Note: the PDK is modified. The flow below ran on IHP SG13G2 with a modified .lib file, in which the cells' delays, pin capacitances and power were randomly rescaled. The results are therefore not those of the original IHP SG13G2. The other PDK files (.lef, .gds, wire RC) are unchanged.

<file path="config.mk">
export PLATFORM = ihp-sg13g2
export DESIGN_NAME = sar_search
export DESIGN_NICKNAME = d
export VERILOG_FILES = /design/src/rtl/sar_pkg.sv /design/src/rtl/sar_search.sv
export SDC_FILE = /design/constraint.sdc
export NUM_CORES = 1
export LEC_CHECK = 0
export BUFFER_PORTS_ARGS = -buffer_cell sg13g2_buf_2
export CAP_MARGIN = 20
export CORE_AREA = 25 25 88 91
export DETAILED_ROUTE_END_ITERATION = 7
export DIE_AREA = 0 0 113 116
export LIB_FILES = /design/modified/sg13g2_stdcell_typ_1p20V_25C.lib
export PLACE_DENSITY_LB_ADDON = 0.15
export RECOVER_POWER = 100
export SKIP_CTS_REPAIR_TIMING = 1
export SYNTH_ARGS = -nofsm -noshare
export SYNTH_HDL_FRONTEND = slang
export SYNTH_SLANG_ARGS = --single-unit
</file>
<file path="constraint.sdc">
create_clock -name clk -period 2.1 [get_ports clk]
set_input_delay 0 -clock clk [delete_from_list [all_inputs] [get_ports clk]]
set_output_delay 0 -clock clk [all_outputs]
set_load 0.01 [all_outputs]
</file>
<file path="src/rtl/sar_pkg.sv">
// sar_pkg: shared definitions for the successive-approximation searcher.
//   WIDTH_DEF : default operand width; a search takes WIDTH_DEF answers.
//   state_e   : FSM states of sar_search.
package sar_pkg;

  localparam int WIDTH_DEF = 5;

  typedef enum logic [1:0] {
    IDLE   = 2'd0,
    ISSUE  = 2'd1,
    FINISH = 2'd2
  } state_e;

endpackage

</file>
<file path="src/rtl/sar_search.sv">
// sar_search: successive-approximation searcher. It recovers an unknown target
// by presenting WIDTH probes to an external less-than comparator and
// rebuilding the target MSB-first from the answers (lt = target < probe).
//
// Ports:
//   clk, rst_n   single rising-edge clock, asynchronous active-low reset
//   start        launch a search (sampled only when idle)
//   abort        cancel the search in progress; no done is produced
//   probe        trial value for the comparator (0 unless probing)
//   probe_valid  probe is presented and awaiting an answer
//   lt, lt_valid comparator answer and its qualifier
//   busy         a search is in progress (ISSUE or FINISH)
//   done         one-cycle pulse; result takes acc at the end of this cycle
//   result       last completed search value, held until the next completion
//
// Handshake: a probe is presented while probe_valid=1 and stays stable until
// an answer is accepted; an answer is accepted on a rising edge where
// probe_valid=1 and lt_valid=1. lt_valid while probe_valid=0 is ignored.
module sar_search
  import sar_pkg::*;
#(
  parameter int WIDTH = WIDTH_DEF
) (
  input  logic             clk,
  input  logic             rst_n,
  input  logic             start,
  input  logic             abort,
  output logic [WIDTH-1:0] probe,
  output logic             probe_valid,
  input  logic             lt,
  input  logic             lt_valid,
  output logic             busy,
  output logic             done,
  output logic [WIDTH-1:0] result
);

  localparam int BW = (WIDTH > 1) ? $clog2(WIDTH) : 1;

  state_e           state_q, state_d;
  logic [WIDTH-1:0] acc_q, acc_d;
  logic [BW-1:0]    bit_q, bit_d;
  logic [WIDTH-1:0] result_q, result_d;
  logic [WIDTH-1:0] trial;

  // Trial value: bits already decided plus the bit under test.
  assign trial = acc_q | (WIDTH'(1) << bit_q);

  always_comb begin
    state_d  = state_q;
    acc_d    = acc_q;
    bit_d    = bit_q;
    result_d = result_q;
    case (state_q)
      IDLE: begin
        // abort is meaningless here and deliberately not looked at.
        if (start) begin
          state_d = ISSUE;
          acc_d   = '0;
          bit_d   = BW'(WIDTH - 1);
        end
      end
      ISSUE: begin
        // abort beats a simultaneous answer; the answer is dropped.
        if (abort) begin
          state_d = IDLE;
        end else if (lt_valid) begin
          // Keep the tested bit only when target >= trial.
          acc_d = lt ? acc_q : trial;
          if (bit_q == '0) begin
            state_d = FINISH;
          end else begin
            bit_d = bit_q - BW'(1);
          end
        end
      end
      FINISH: begin
        state_d = IDLE;
        if (!abort) begin
          result_d = acc_q;
        end
      end
      default: state_d = IDLE;
    endcase
  end

  always_ff @(posedge clk or negedge rst_n) begin
    if (!rst_n) begin
      state_q  <= IDLE;
      acc_q    <= '0;
      bit_q    <= '0;
      result_q <= '0;
    end else begin
      state_q  <= state_d;
      acc_q    <= acc_d;
      bit_q    <= bit_d;
      result_q <= result_d;
    end
  end

  // Outputs are decoded from state; only abort may suppress done, so lt and
  // lt_valid never reach an output combinationally.
  assign probe_valid = (state_q == ISSUE);
  assign probe       = probe_valid ? trial : '0;
  assign busy        = (state_q != IDLE);
  assign done        = (state_q == FINISH) && !abort;
  assign result      = result_q;

endmodule
</file>
<file path="ihp-sg13g2_excerpts/config.mk">
# Excerpt of ihp-sg13g2/config.mk
# The design's config.mk overrides what is set with ?=.
export DONT_USE_CELLS += \
sg13g2_lgcp_1 \
sg13g2_sighold \
sg13g2_slgcp_1 \
sg13g2_dfrbp_2
export IO_PLACER_V ?= Metal2
export IO_PLACER_H ?= Metal3
export MIN_ROUTING_LAYER    ?= Metal2
export MAX_ROUTING_LAYER    ?= Metal5
</file>
<file path="ihp-sg13g2_excerpts/tech.lef">
# Excerpt of ihp-sg13g2/lef/sg13g2_tech.lef
LAYER Metal1
  TYPE ROUTING ;
  DIRECTION HORIZONTAL ;
  PITCH 0.42 ;
  WIDTH 0.16 ;
END Metal1
LAYER Metal2
  TYPE ROUTING ;
  DIRECTION VERTICAL ;
  PITCH 0.48 ;
  WIDTH 0.20 ;
END Metal2
LAYER Metal3
  TYPE ROUTING ;
  DIRECTION HORIZONTAL ;
  PITCH 0.42 ;
  WIDTH 0.20 ;
END Metal3
LAYER Metal4
  TYPE ROUTING ;
  DIRECTION VERTICAL ;
  PITCH 0.48 ;
  WIDTH 0.20 ;
END Metal4
LAYER Metal5
  TYPE ROUTING ;
  DIRECTION HORIZONTAL ;
  PITCH 0.42 ;
  WIDTH 0.20 ;
END Metal5
# Excerpt of ihp-sg13g2/lef/sg13g2_stdcell.lef
SITE CoreSite
  CLASS CORE ;
  SIZE 0.48 BY 3.78 ;
END CoreSite
</file>
<file path="ihp-sg13g2_excerpts/setRC.tcl">
# Excerpt of ihp-sg13g2/setRC.tcl
# Resistance in kohm and capacitance in pF, per um of wire. Final timing uses extracted values instead.
set_layer_rc -layer Metal2 -resistance 2.53519E-03 -capacitance 1.69121E-04
set_layer_rc -layer Metal3 -resistance 1.54329E-03 -capacitance 1.82832E-04
set_layer_rc -layer Metal4 -resistance 6.31424E-04 -capacitance 1.66454E-04
set_layer_rc -layer Metal5 -resistance 6.84051E-04 -capacitance 8.57431E-05
set_wire_rc -signal -resistance 2.07259E-03 -capacitance 1.73072E-04
set_wire_rc -clock -resistance 2.48603E-03 -capacitance 1.44812E-04
</file>
<file path="ihp-sg13g2_excerpts/modified/cells.lib">
/* modified .lib: these are not the original PDK's values */
/* Excerpt of the modified library that the flow read. It holds, for a selection of cell families,
   the type with the most instances after synthesis of the first run. It also covers part of the
   worst setup path after layout of the first run. Delay tables are given for some arcs of that
   path, cut to the rows and columns near its slews and loads. Where several tables fit an arc's
   edges, the slowest sets its delay; tables that set no delay on this path are left out. The other
   tables are samples, cut to their first index points. Everything else is left out. */
/* /design/modified/sg13g2_stdcell_typ_1p20V_25C.lib (modified) */
library (sg13g2_stdcell_typ_1p20V_25C) {
  delay_model : table_lookup;
  capacitive_load_unit (1,pf);
  leakage_power_unit : "1pW";
  time_unit : "1ns";
  voltage_unit : "1V";
  nom_voltage : 1.2;
  power_lut_template (POWER_7x7ds1) {
    variable_1 : input_transition_time;
    variable_2 : total_output_net_capacitance;
  }
  lu_table_template (TIMING_DELAY_7x7ds1) {
    variable_1 : input_net_transition;
    variable_2 : total_output_net_capacitance;
  }
  power_lut_template (passive_POWER_7x1ds1) {
    variable_1 : input_transition_time;
  }
  cell (sg13g2_a21oi_1) {
    area : 9.072;
    cell_leakage_power : 144.241;
    pin (Y) {
      direction : "output";
      function : "!((A1*A2)+B1)";
      max_capacitance : 0.3;
      timing () {
        related_pin : "A1";
        timing_sense : negative_unate;
        timing_type : combinational;
        cell_rise (TIMING_DELAY_7x7ds1) {
          index_1 ("0.0186, 0.0966");
          index_2 ("0.001, 0.0234");
          values ( \
            "0.0576995, 0.219805", \
            "0.0893568, 0.259729" \
          );
        }
      }
    }
    pin (A1) {
      direction : "input";
      capacitance : 0.00277281;
    }
    pin (A2) {
      direction : "input";
      capacitance : 0.00280553;
    }
    pin (B1) {
      direction : "input";
      capacitance : 0.00264803;
    }
  }
  cell (sg13g2_dfrbpq_1) {
    area : 48.9888;
    cell_leakage_power : 515.621;
    pin (Q) {
      direction : "output";
      function : "IQ";
      max_capacitance : 0.3;
      timing () {
        related_pin : "CLK";
        timing_sense : non_unate;
        timing_type : rising_edge;
        cell_rise (TIMING_DELAY_7x7ds1) {
          index_1 ("0.0186, 0.0966");
          index_2 ("0.001, 0.0234");
          values ( \
            "0.131302, 0.186107", \
            "0.162862, 0.21815" \
          );
        }
      }
    }
    pin (CLK) {
      direction : "input";
      capacitance : 0.00301895;
      internal_power () {
        rise_power (passive_POWER_7x1ds1) {
          index_1 ("0.0186, 0.0966, 0.174");
          values ( \
            "0.0104945, 0.0101275, 0.0101526" \
          );
        }
      }
    }
    pin (D) {
      direction : "input";
      capacitance : 0.00154739;
    }
    pin (RESET_B) {
      direction : "input";
      capacitance : 0.00554446;
    }
    ff (IQ,IQN) {
      clear : "RESET_B'";
      clocked_on : "CLK";
      next_state : "D";
    }
  }
  cell (sg13g2_inv_1) {
    area : 5.4432;
    cell_leakage_power : 73.7137;
    pin (Y) {
      direction : "output";
      function : "!(A)";
      max_capacitance : 0.3;
      timing () {
        related_pin : "A";
        timing_sense : negative_unate;
        timing_type : combinational;
        cell_fall (TIMING_DELAY_7x7ds1) {
          index_1 ("0.0186, 0.0966, 0.174");
          index_2 ("0.001, 0.0234, 0.039");
          values ( \
            "0.0296269, 0.107501, 0.158846", \
            "0.0591295, 0.175596, 0.231668", \
            "0.0751061, 0.226324, 0.292296" \
          );
        }
      }
    }
    pin (A) {
      direction : "input";
      capacitance : 0.00240866;
    }
  }
  cell (sg13g2_mux2_1) {
    area : 18.144;
    cell_leakage_power : 302.997;
    pin (X) {
      direction : "output";
      function : "(!S*A0)+(S*A1)";
      max_capacitance : 0.3;
      timing () {
        related_pin : "S";
        timing_sense : negative_unate;
        timing_type : combinational;
        when : "(A0 * !A1)";
        cell_fall (TIMING_DELAY_7x7ds1) {
          index_1 ("0.174, 0.3294, 0.6408");
          index_2 ("0.001, 0.0234");
          values ( \
            "0.23965, 0.32135", \
            "0.27749, 0.359306", \
            "0.332837, 0.414683" \
          );
        }
      }
      internal_power () {
        related_pin : "S";
        rise_power (POWER_7x7ds1) {
          index_1 ("0.0186, 0.0966");
          index_2 ("0.001, 0.0234, 0.039");
          values ( \
            "0.00816909, 0.00851163, 0.00853638", \
            "0.00808689, 0.00841206, 0.00846462" \
          );
        }
      }
    }
    pin (A0) {
      direction : "input";
      capacitance : 0.00211322;
    }
    pin (A1) {
      direction : "input";
      capacitance : 0.0021923;
    }
    pin (S) {
      direction : "input";
      capacitance : 0.00383824;
    }
  }
  cell (sg13g2_nand2_1) {
    area : 7.2576;
    cell_leakage_power : 54.4346;
    pin (Y) {
      direction : "output";
      function : "!(A*B)";
      max_capacitance : 0.3;
      timing () {
        related_pin : "A";
        timing_sense : negative_unate;
        timing_type : combinational;
        cell_rise (TIMING_DELAY_7x7ds1) {
          index_1 ("0.0186, 0.0966");
          index_2 ("0.001, 0.0234");
          values ( \
            "0.0245354, 0.0938091", \
            "0.047202, 0.139874" \
          );
        }
      }
    }
    pin (A) {
      direction : "input";
      capacitance : 0.00282821;
    }
    pin (B) {
      direction : "input";
      capacitance : 0.00291856;
    }
  }
  cell (sg13g2_nor2_1) {
    area : 7.2576;
    cell_leakage_power : 90.3866;
    pin (Y) {
      direction : "output";
      function : "!(A+B)";
      max_capacitance : 0.3;
    }
    pin (A) {
      direction : "input";
      capacitance : 0.00246295;
    }
    pin (B) {
      direction : "input";
      capacitance : 0.00236444;
    }
  }
  cell (sg13g2_nor3_1) {
    area : 9.072;
    pin (Y) {
      direction : "output";
      function : "!(A+B+C)";
      max_capacitance : 0.3;
      timing () {
        related_pin : "B";
        timing_sense : negative_unate;
        timing_type : combinational;
        cell_rise (TIMING_DELAY_7x7ds1) {
          index_1 ("0.0186, 0.0966, 0.174");
          index_2 ("0.0234, 0.039");
          values ( \
            "0.289077, 0.435414", \
            "0.319817, 0.466548", \
            "0.347892, 0.49471" \
          );
        }
      }
    }
    pin (A) {
      direction : "input";
      capacitance : 0.00243889;
    }
    pin (B) {
      direction : "input";
      capacitance : 0.00244803;
    }
    pin (C) {
      direction : "input";
      capacitance : 0.002348;
    }
  }
  cell (sg13g2_o21ai_1) {
    area : 9.072;
    cell_leakage_power : 97.5128;
    pin (Y) {
      direction : "output";
      function : "!((A1+A2)*B1)";
      max_capacitance : 0.3;
      timing () {
        related_pin : "A1";
        timing_sense : negative_unate;
        timing_type : combinational;
        cell_rise (TIMING_DELAY_7x7ds1) {
          index_1 ("0.0186, 0.0966");
          index_2 ("0.001, 0.0234");
          values ( \
            "0.0955833, 0.319787", \
            "0.136348, 0.366126" \
          );
        }
      }
      internal_power () {
        related_pin : "B1";
        rise_power (POWER_7x7ds1) {
          index_1 ("0.0186, 0.0966, 0.174");
          index_2 ("0.001, 0.0234, 0.039");
          values ( \
            "0.00146722, 0.00191215, 0.00190555", \
            "0.00133435, 0.00170767, 0.00174143", \
            "0.00146281, 0.00158234, 0.00170048" \
          );
        }
      }
    }
    pin (A1) {
      direction : "input";
      capacitance : 0.00350641;
    }
    pin (A2) {
      direction : "input";
      capacitance : 0.00347422;
    }
    pin (B1) {
      direction : "input";
      capacitance : 0.00333802;
    }
  }
  cell (sg13g2_or4_1) {
    area : 14.5152;
    cell_leakage_power : 79.4298;
    pin (X) {
      direction : "output";
      function : "(A+B+C+D)";
      max_capacitance : 0.3;
      timing () {
        related_pin : "A";
        timing_sense : positive_unate;
        timing_type : combinational;
        cell_rise (TIMING_DELAY_7x7ds1) {
          index_1 ("0.0186, 0.0966, 0.174");
          index_2 ("0.001, 0.0234");
          values ( \
            "0.072954, 0.148166", \
            "0.11948, 0.194527", \
            "0.151631, 0.228012" \
          );
        }
      }
    }
    pin (A) {
      direction : "input";
      capacitance : 0.00245846;
    }
    pin (B) {
      direction : "input";
      capacitance : 0.00237229;
    }
    pin (C) {
      direction : "input";
      capacitance : 0.00234117;
    }
    pin (D) {
      direction : "input";
      capacitance : 0.00226318;
    }
  }
}
</file>
# results with the modified .lib
* Cells and area after synthesis of the first run, for the excerpt's cell types
** Cells by type
- dfrbpq_1 :: number 15, area of all instances 734.8 µm²
- o21ai_1 :: number 11, area of all instances 99.8 µm²
- inv_1 :: number 10, area of all instances 54.4 µm²
- mux2_1 :: number 6, area of all instances 108.9 µm²
- nor2_1 :: number 5, area of all instances 36.3 µm²
- a21oi_1 :: number 4, area of all instances 36.3 µm²
- nand2_1 :: number 4, area of all instances 29.0 µm²
- nor3_1 :: number 2, area of all instances 18.1 µm²
- or4_1 :: number 1, area of all instances 14.5 µm²
- other types (12) :: number 16, area of all instances 179.6 µm²
- total :: number 74, area of all instances 1311.8 µm²

* Cell delays on the worst setup path of the routed design of the first run
Loads are pin plus wire capacitance. Wire resistance can move a delay away from a plain table lookup.
** Start of the path
- Path kind :: register to register
- Clock arrival at the launching flip-flop :: 0.1507 ns
** Arc by arc
- dfrbpq_1 :: arc CLK to Q, transitions rise to rise, input wire delay 0.0000 ns, input slew 0.0423 ns, fanout 3, load capacitance 0.0103 pF, cell delay 0.1636 ns
- inv_1 :: arc A to Y, transitions rise to fall, input wire delay 0.0001 ns, input slew 0.0429 ns, fanout 1, load capacitance 0.0034 pF, cell delay 0.0484 ns
- nor3_1 :: arc B to Y, transitions fall to rise, input wire delay 0.0000 ns, input slew 0.0316 ns, fanout 6, load capacitance 0.0356 pF, cell delay 0.4082 ns
- mux2_1 :: arc S to X, transitions rise to fall, input wire delay 0.0008 ns, input slew 0.4969 ns, fanout 1, load capacitance 0.0028 pF, cell delay 0.3137 ns
** At the end point
- Data arrival time :: 1.0855 ns
- Required time :: 2.1478 ns
- Slack :: 1.0622 ns

# results with the modified .lib
==> results of run 1 <==
[worst max-delay path: stages, from the launching register on]
cell,delay (ns)
sg13g2_dfrbpq_1,0.16
sg13g2_inv_1,0.05
sg13g2_nor3_1,0.41
sg13g2_mux2_1,0.31
[flip-flops by register name, indices dropped and copies added (netlist names)]
name / count
state_q: 2
acc_q: 5
result: 5
bit_q: 3
[cell families (layout without fill, tap and decap cells)]
logic type | after synthesis | count (layout) | synth area share
flops | 15 | 15 | 0.5602
buf+inv | 12 | 40 | 0.05256
mux | 6 | 6 | 0.08299
simple gates | 22 | 22 | 0.1618
compound gates | 19 | 19 | 0.1424
[routing by layer]
layer   part of all wire  wire length [µm]  up-vias
Metal1                 -                 -      322
Metal2              0.54              1368      262
Metal3              0.44              1116        6
Metal4             0.011                28        0
Metal5                 0                 0        -
[layout make-up]
cell class                 count  area [µm²]  area share
clock buffer                   6       54.43     0.03555
inverter                      12       65.32     0.04265
multi-input combinational     47       495.3      0.3235
sequential                    15       734.8      0.4799
timing repair buffer          22       181.4      0.1185
[through the flow]
| stage | util | setup WS, ns | cell area, µm² | hold WS (ns) |
|---|---|---|---|---|
| detailed placement | 0.3733 | 1.255 | 1497 | 0.1574 |
| floorplan | - | 1.313 | 1312 | 0.04885 |
| global placement | 0.3733 | 1.262 | 1497 | 0.1585 |
| global route | 0.3819 | 0.9316 | 1531 | 0.03813 |
| CTS | 0.3869 | 1.234 | 1551 | -0.007477 |
| finish | 0.3819 | 1.062 | 1531 | 0.04220 |
[power groups by stage]
stage	Clock [mW]	Sequential (mW)	Combinational (mW)
floorplan	0	0.441	0.0797
global placement	0	0.448	0.129
finish	0.106	0.443	0.121
global route	0.123	0.448	0.142
detailed placement	0	0.448	0.128
CTS	0.111	0.443	0.129
[worst paths after layout]
| kind | end | slack, ns | cells after the start |
|---|---|---|---|
| setup / recovery | result[1] | 1.06 | 3 |
| hold / removal | state_q[1] | 0.04 | 3 |
| setup reg to reg | result[1] | 1.06 | 3 |
| hold reg to reg | result[3] | 0.31 | 1 |
| max in group asynchronous | result[1] | 1.82 | 2 |
| min in group asynchronous | acc_q[4] | 0.06 | 1 |
[cell usage in the layout (no fill, tap or decap)]
| cell type | count |
|---|---|
| sg13g2_dfrbpq_1 | 15 |
| sg13g2_nand4_1 | 1 |
| sg13g2_nor3_1 | 3 |
| sg13g2_a21o_1 | 2 |
| sg13g2_nor2b_1 | 2 |
| sg13g2_a21oi_1 | 4 |
| sg13g2_nor4_1 | 1 |
| sg13g2_dlygate4sd3_1 | 1 |
| sg13g2_buf_2 | 13 |
| sg13g2_o21ai_1 | 11 |
| sg13g2_nor2_1 | 5 |
| sg13g2_nand2_1 | 4 |
| sg13g2_a22oi_1 | 1 |
| sg13g2_nand3b_1 | 1 |
| sg13g2_nand3_1 | 2 |
| sg13g2_nand2b_1 | 1 |
| sg13g2_mux2_1 | 6 |
| sg13g2_or3_1 | 1 |
| sg13g2_buf_1 | 14 |
| sg13g2_or4_1 | 1 |
| sg13g2_inv_1 | 12 |
| sg13g2_a221oi_1 | 1 |
==> metrics, run 1 <==
Syn-to-layout area delta 16.74%; startpoint class of the critical path register; total instance count after detailed placement 95; combinational fraction of design power 0.181; Yosys top cell by area sg13g2_dfrbpq_1; Overall Global Routing Usage 0.02849; clock latency reported for the late side of the worst-skew pair 0.15 ns; number of antenna-violating nets in the routed design 0; height of the die 116 µm; number of maximum-capacitance constraint violations 0; starting density of the core 0.3271; count leader, synth sg13g2_dfrbpq_1; Avg WL per Cell 24.64 µm; final setup violation count 0; Via density 5.784; number of detailed-route iterations in the first pass 4; fin nets 109; Row Count 17; top cell types by occurrence after synthesis 15 x sg13g2_dfrbpq_1, 11 x sg13g2_o21ai_1, 10 x sg13g2_inv_1, 6 x sg13g2_mux2_1, 5 x sg13g2_nor2_1; total number of vias 590; final period utilization 0.4942; kind of critical path reg -> reg; Seq/Total Area, Yosys 0.5602; switching power 174.0 µW; H-tree depth 2; Post-Route Setup TNS 0 ns; ranking of synthesized cells by area sg13g2_dfrbpq_1 56%, sg13g2_mux2_1 8.3%, sg13g2_o21ai_1 7.6%, sg13g2_inv_1 4.1%, sg13g2_a21oi_1 2.8%; top flip-flop cell by instance count after synthesis sg13g2_dfrbpq_1; initial drt markers 68; Detailed Place HPWL 1989 µm; DIE AREA 13110 µm²; Max Root-Sink Buffers 2; total power divided by cell area 438.1 nW/µm²; VDD IR max 3.636 mV; well-tap cell count 0; Req. time, crit path 2.15 ns; share of the synthesized area in the top cell type 0.5602; status finished clean; distinct cell type count of the synthesized netlist 21; share of total power in the clock network 0.158; final cell count without fillers 102; Metal4 track utilization from global routing 0; global-route wire length before repair 3880 µm; relative contribution of sequential cells to total power 0.661; worst r2r src state_q[1]; Metal3 track demand over resource 0.04479; number of buffers added on ports 18; Critical Path End Type register; detailed-route DRC error count 0; largest net degree at the start of global routing 8; Final Hold Vio Count 0; vias in the first global route 596; Worst Path Max Fanout 6; maximum clock skew at final layout 0.004046 ns; Boundary Pins 19; total leakage power 108.8 nW; Fillers 265; clk slew on worst S/H paths 0.04 ns; total gr overflow 0; RSZ-0062 raised after global routing false; endpoint arrival time on the critical path 1.09 ns; mean instance size in the synthesized netlist 17.73 µm²; launch instance of the worst min-delay path lt_valid; fraction of final layout cells with drive strength greater than 1 0.1275; CTS buffer count 5; synthesized cell area 1312 µm²; actual transition at the worst max-transition pin 0.4969 ns; antenna diode instance count 0; pins over their slew limit 0; clock root cell sg13g2_buf_2; total wire length after detailed routing 2513 µm; Switching Share 0.2594; global route hottest layer Metal2; worst hold path class in -> reg; antenna violations before repair 0; net count after synthesis 80; count of clock tree sinks 15; count of state elements after synthesis 15; Metal2 layer usage reported by global route 0.07173; RD Place Congestion 0.4879; cell count after synthesis 74; TritonCTS clock tree built; internal power consumption 496.8 µW; total power draw 670.9 µW; core outline area 4010 µm²; worst slew margin relative to its limit 0.8018; number of warnings issued by yosys 1; final period demand of the worst path 1.038 ns; width of the die 113 µm; Setup crit start state_q[1]; pins over their fanout limit 0; maximum clock frequency 963.6 MHz
Power figures use the tool's default switching activity.
==> run 2, diff against run 1 <==
==> constraint.sdc (replaced) <==
create_clock -name clk -period 0.9 [get_ports clk]
set_input_delay 0 -clock clk [delete_from_list [all_inputs] [get_ports clk]]
set_output_delay 0 -clock clk [all_outputs]
set_load 0.01 [all_outputs]
# results with the modified .lib
==> run 2 against run 1 <==
Against the previous run: clock skew fell by 0.0018 ns; worst hold slack improved by 0.0026 ns; largest power group unchanged; final area rose by 7.6%; utilization rose by 2.9 points; combinational power rose to 2.9 times the previous value; sequential share of layout area fell by 3.3 points; global-route usage rose by 0.13 points; non-clock buffer count rose by 6; worst setup slack got worse by 1.0 ns.
==> metrics, run 2 (synthesis gave the netlist of run 1 again) <==
width of the die 113 µm; DIE AREA 13110 µm²; actual transition at the worst max-transition pin 0.1990 ns; area of all placed cells without fillers 1647 µm²; endpoint arrival time on the critical path 0.85 ns; Register-to-Register Setup Slack 0.08 ns; RSZ-0062 raised after global routing true; worst setup timing slack at the placement stage 0.04527 ns; fin nets 115; total leakage power 104.2 nW; combinational fraction of design power 0.215; total power draw 1.641 mW; kind of critical path reg -> out; clock latency reported for the late side of the worst-skew pair 0.15 ns; well-tap cell count 0; final period utilization 0.9408; Final Hold Vio Count 0; core outline area 4010 µm²; number of antenna-violating nets in the routed design 0; worst-path cell with the longest stage delay sg13g2_dfrbpq_1; share of total power in the clock network 0.151; Req. time, crit path 0.90 ns; worst hold path class in -> reg; Setup crit start bit_q[0]; VDD IR max 7.371 mV; total wire length after detailed routing 2719 µm; Cell Chain, Critical Path buf_1, nor2b_2, nand2_1, a21oi_2, buf_2; starting density of the core 0.3271; Boundary Pins 19; antenna diode instance count 0; core occupancy in the finished layout 0.4109; final setup violation count 0; startpoint class of the critical path register; RD Place Congestion 0.4897; height of the die 116 µm; maximum clock frequency 1181 MHz; count of clock tree sinks 15; Switching Share 0.2720; largest net degree at the start of global routing 8; switching power 446.3 µW; commonest cells after routing, fill and taps aside 18 x sg13g2_buf_2, 14 x sg13g2_dfrbpq_1, 14 x sg13g2_buf_1; final period demand of the worst path 0.8467 ns; Via density 5.630; final cell count without fillers 108; Detailed Place HPWL 2163 µm; total gr overflow 0; number of buffers added on ports 18; Syn-to-layout area delta 25.59%; wire length on Metal3 1143 µm; H-tree depth 2; post-placement cell area 1526 µm²; clk slew on worst S/H paths 0.04 ns; hold_ws 0.04485 ns; vias in the first global route 642; cell family contributing the most delay on the critical path simple AND/OR/NAND/NOR gates; total power divided by cell area 996.0 nW/µm²; worst r2r src state_q[1]; pins over their slew limit 0; number of maximum-capacitance constraint violations 0; Metal4 routed WL 21 µm; pins over their fanout limit 0; Row Count 17; total number of vias 608; total routed wire length on the Metal2 layer 1555 µm; total instance count after detailed placement 99; fraction of final layout cells with drive strength greater than 1 0.2963; Worst Path Max Fanout 6; launch instance of the worst min-delay path lt_valid; Avg WL per Cell 25.18 µm; antenna violations before repair 0; CTS buffer count 5; initial drt markers 18; Critical Path End Type output pin; Max Root-Sink Buffers 2; Overall Global Routing Usage 0.02975; TritonCTS clock tree built; number of detailed-route iterations in the first pass 3; leading cell type in the layout, fill and taps excluded sg13g2_buf_2; detailed-route DRC error count 0; worst slew margin relative to its limit 0.9207; biggest cell delay along the critical path 0.16 ns; global-route wire length before repair 4096 µm; maximum clock skew at final layout 0.002201 ns; status finished clean; Bufs and invs on worst path 2; Post-Route Setup TNS 0 ns; final critical-path setup slack 0.05326 ns; clock root cell sg13g2_buf_2; relative contribution of sequential cells to total power 0.634; internal power consumption 1.194 mW
run 2: final timing paths:
| kind | depth (start not counted) | end |
|---|---|---|
| min in group asynchronous | 1 | acc_q[4] |
| hold reg to reg | 1 | result[2] |
| setup reg to reg | 4 | acc_q[3] |
| max in group asynchronous | 2 | result[1] |
| setup / recovery | 5 | probe[1] |
| hold / removal | 3 | state_q[1] |
run 2: per-layer routing:
layer | up-vias | global-route usage | part of all wire
Metal1 | 333 | - | -
Metal2 | 267 | 0.07525 | 0.57
Metal3 | 8 | 0.04647 | 0.42
Metal4 | 0 | 0 | 0.0077
Metal5 | - | 0 | 0
run 2: area by class of cell:
cell class,instances,area (µm²)
Timing Repair Buffer,28,241.3
Fill cell,270,2362
Multi-Input combinational cell,47,540.7
Inverter,12,74.39
Sequential cell,15,736.6
Clock buffer,6,54.43
run 2: tightest hold or removal path, delay by kind of cell:
kind	cells	cell delay (ns)
buffers and inverters	2	0.10
AND/OR/NAND/NOR	1	0.06
run 2: power by group through the flow:
stage	logic, mW	clock network [mW]	registers, mW
after detailed placement	0.331	0	1.04
after global routing	0.396	0.289	1.05
after global placement	0.331	0	1.04
after CTS	0.333	0.263	1.02
after floorplan	0.186	0	1.03
final	0.352	0.249	1.04
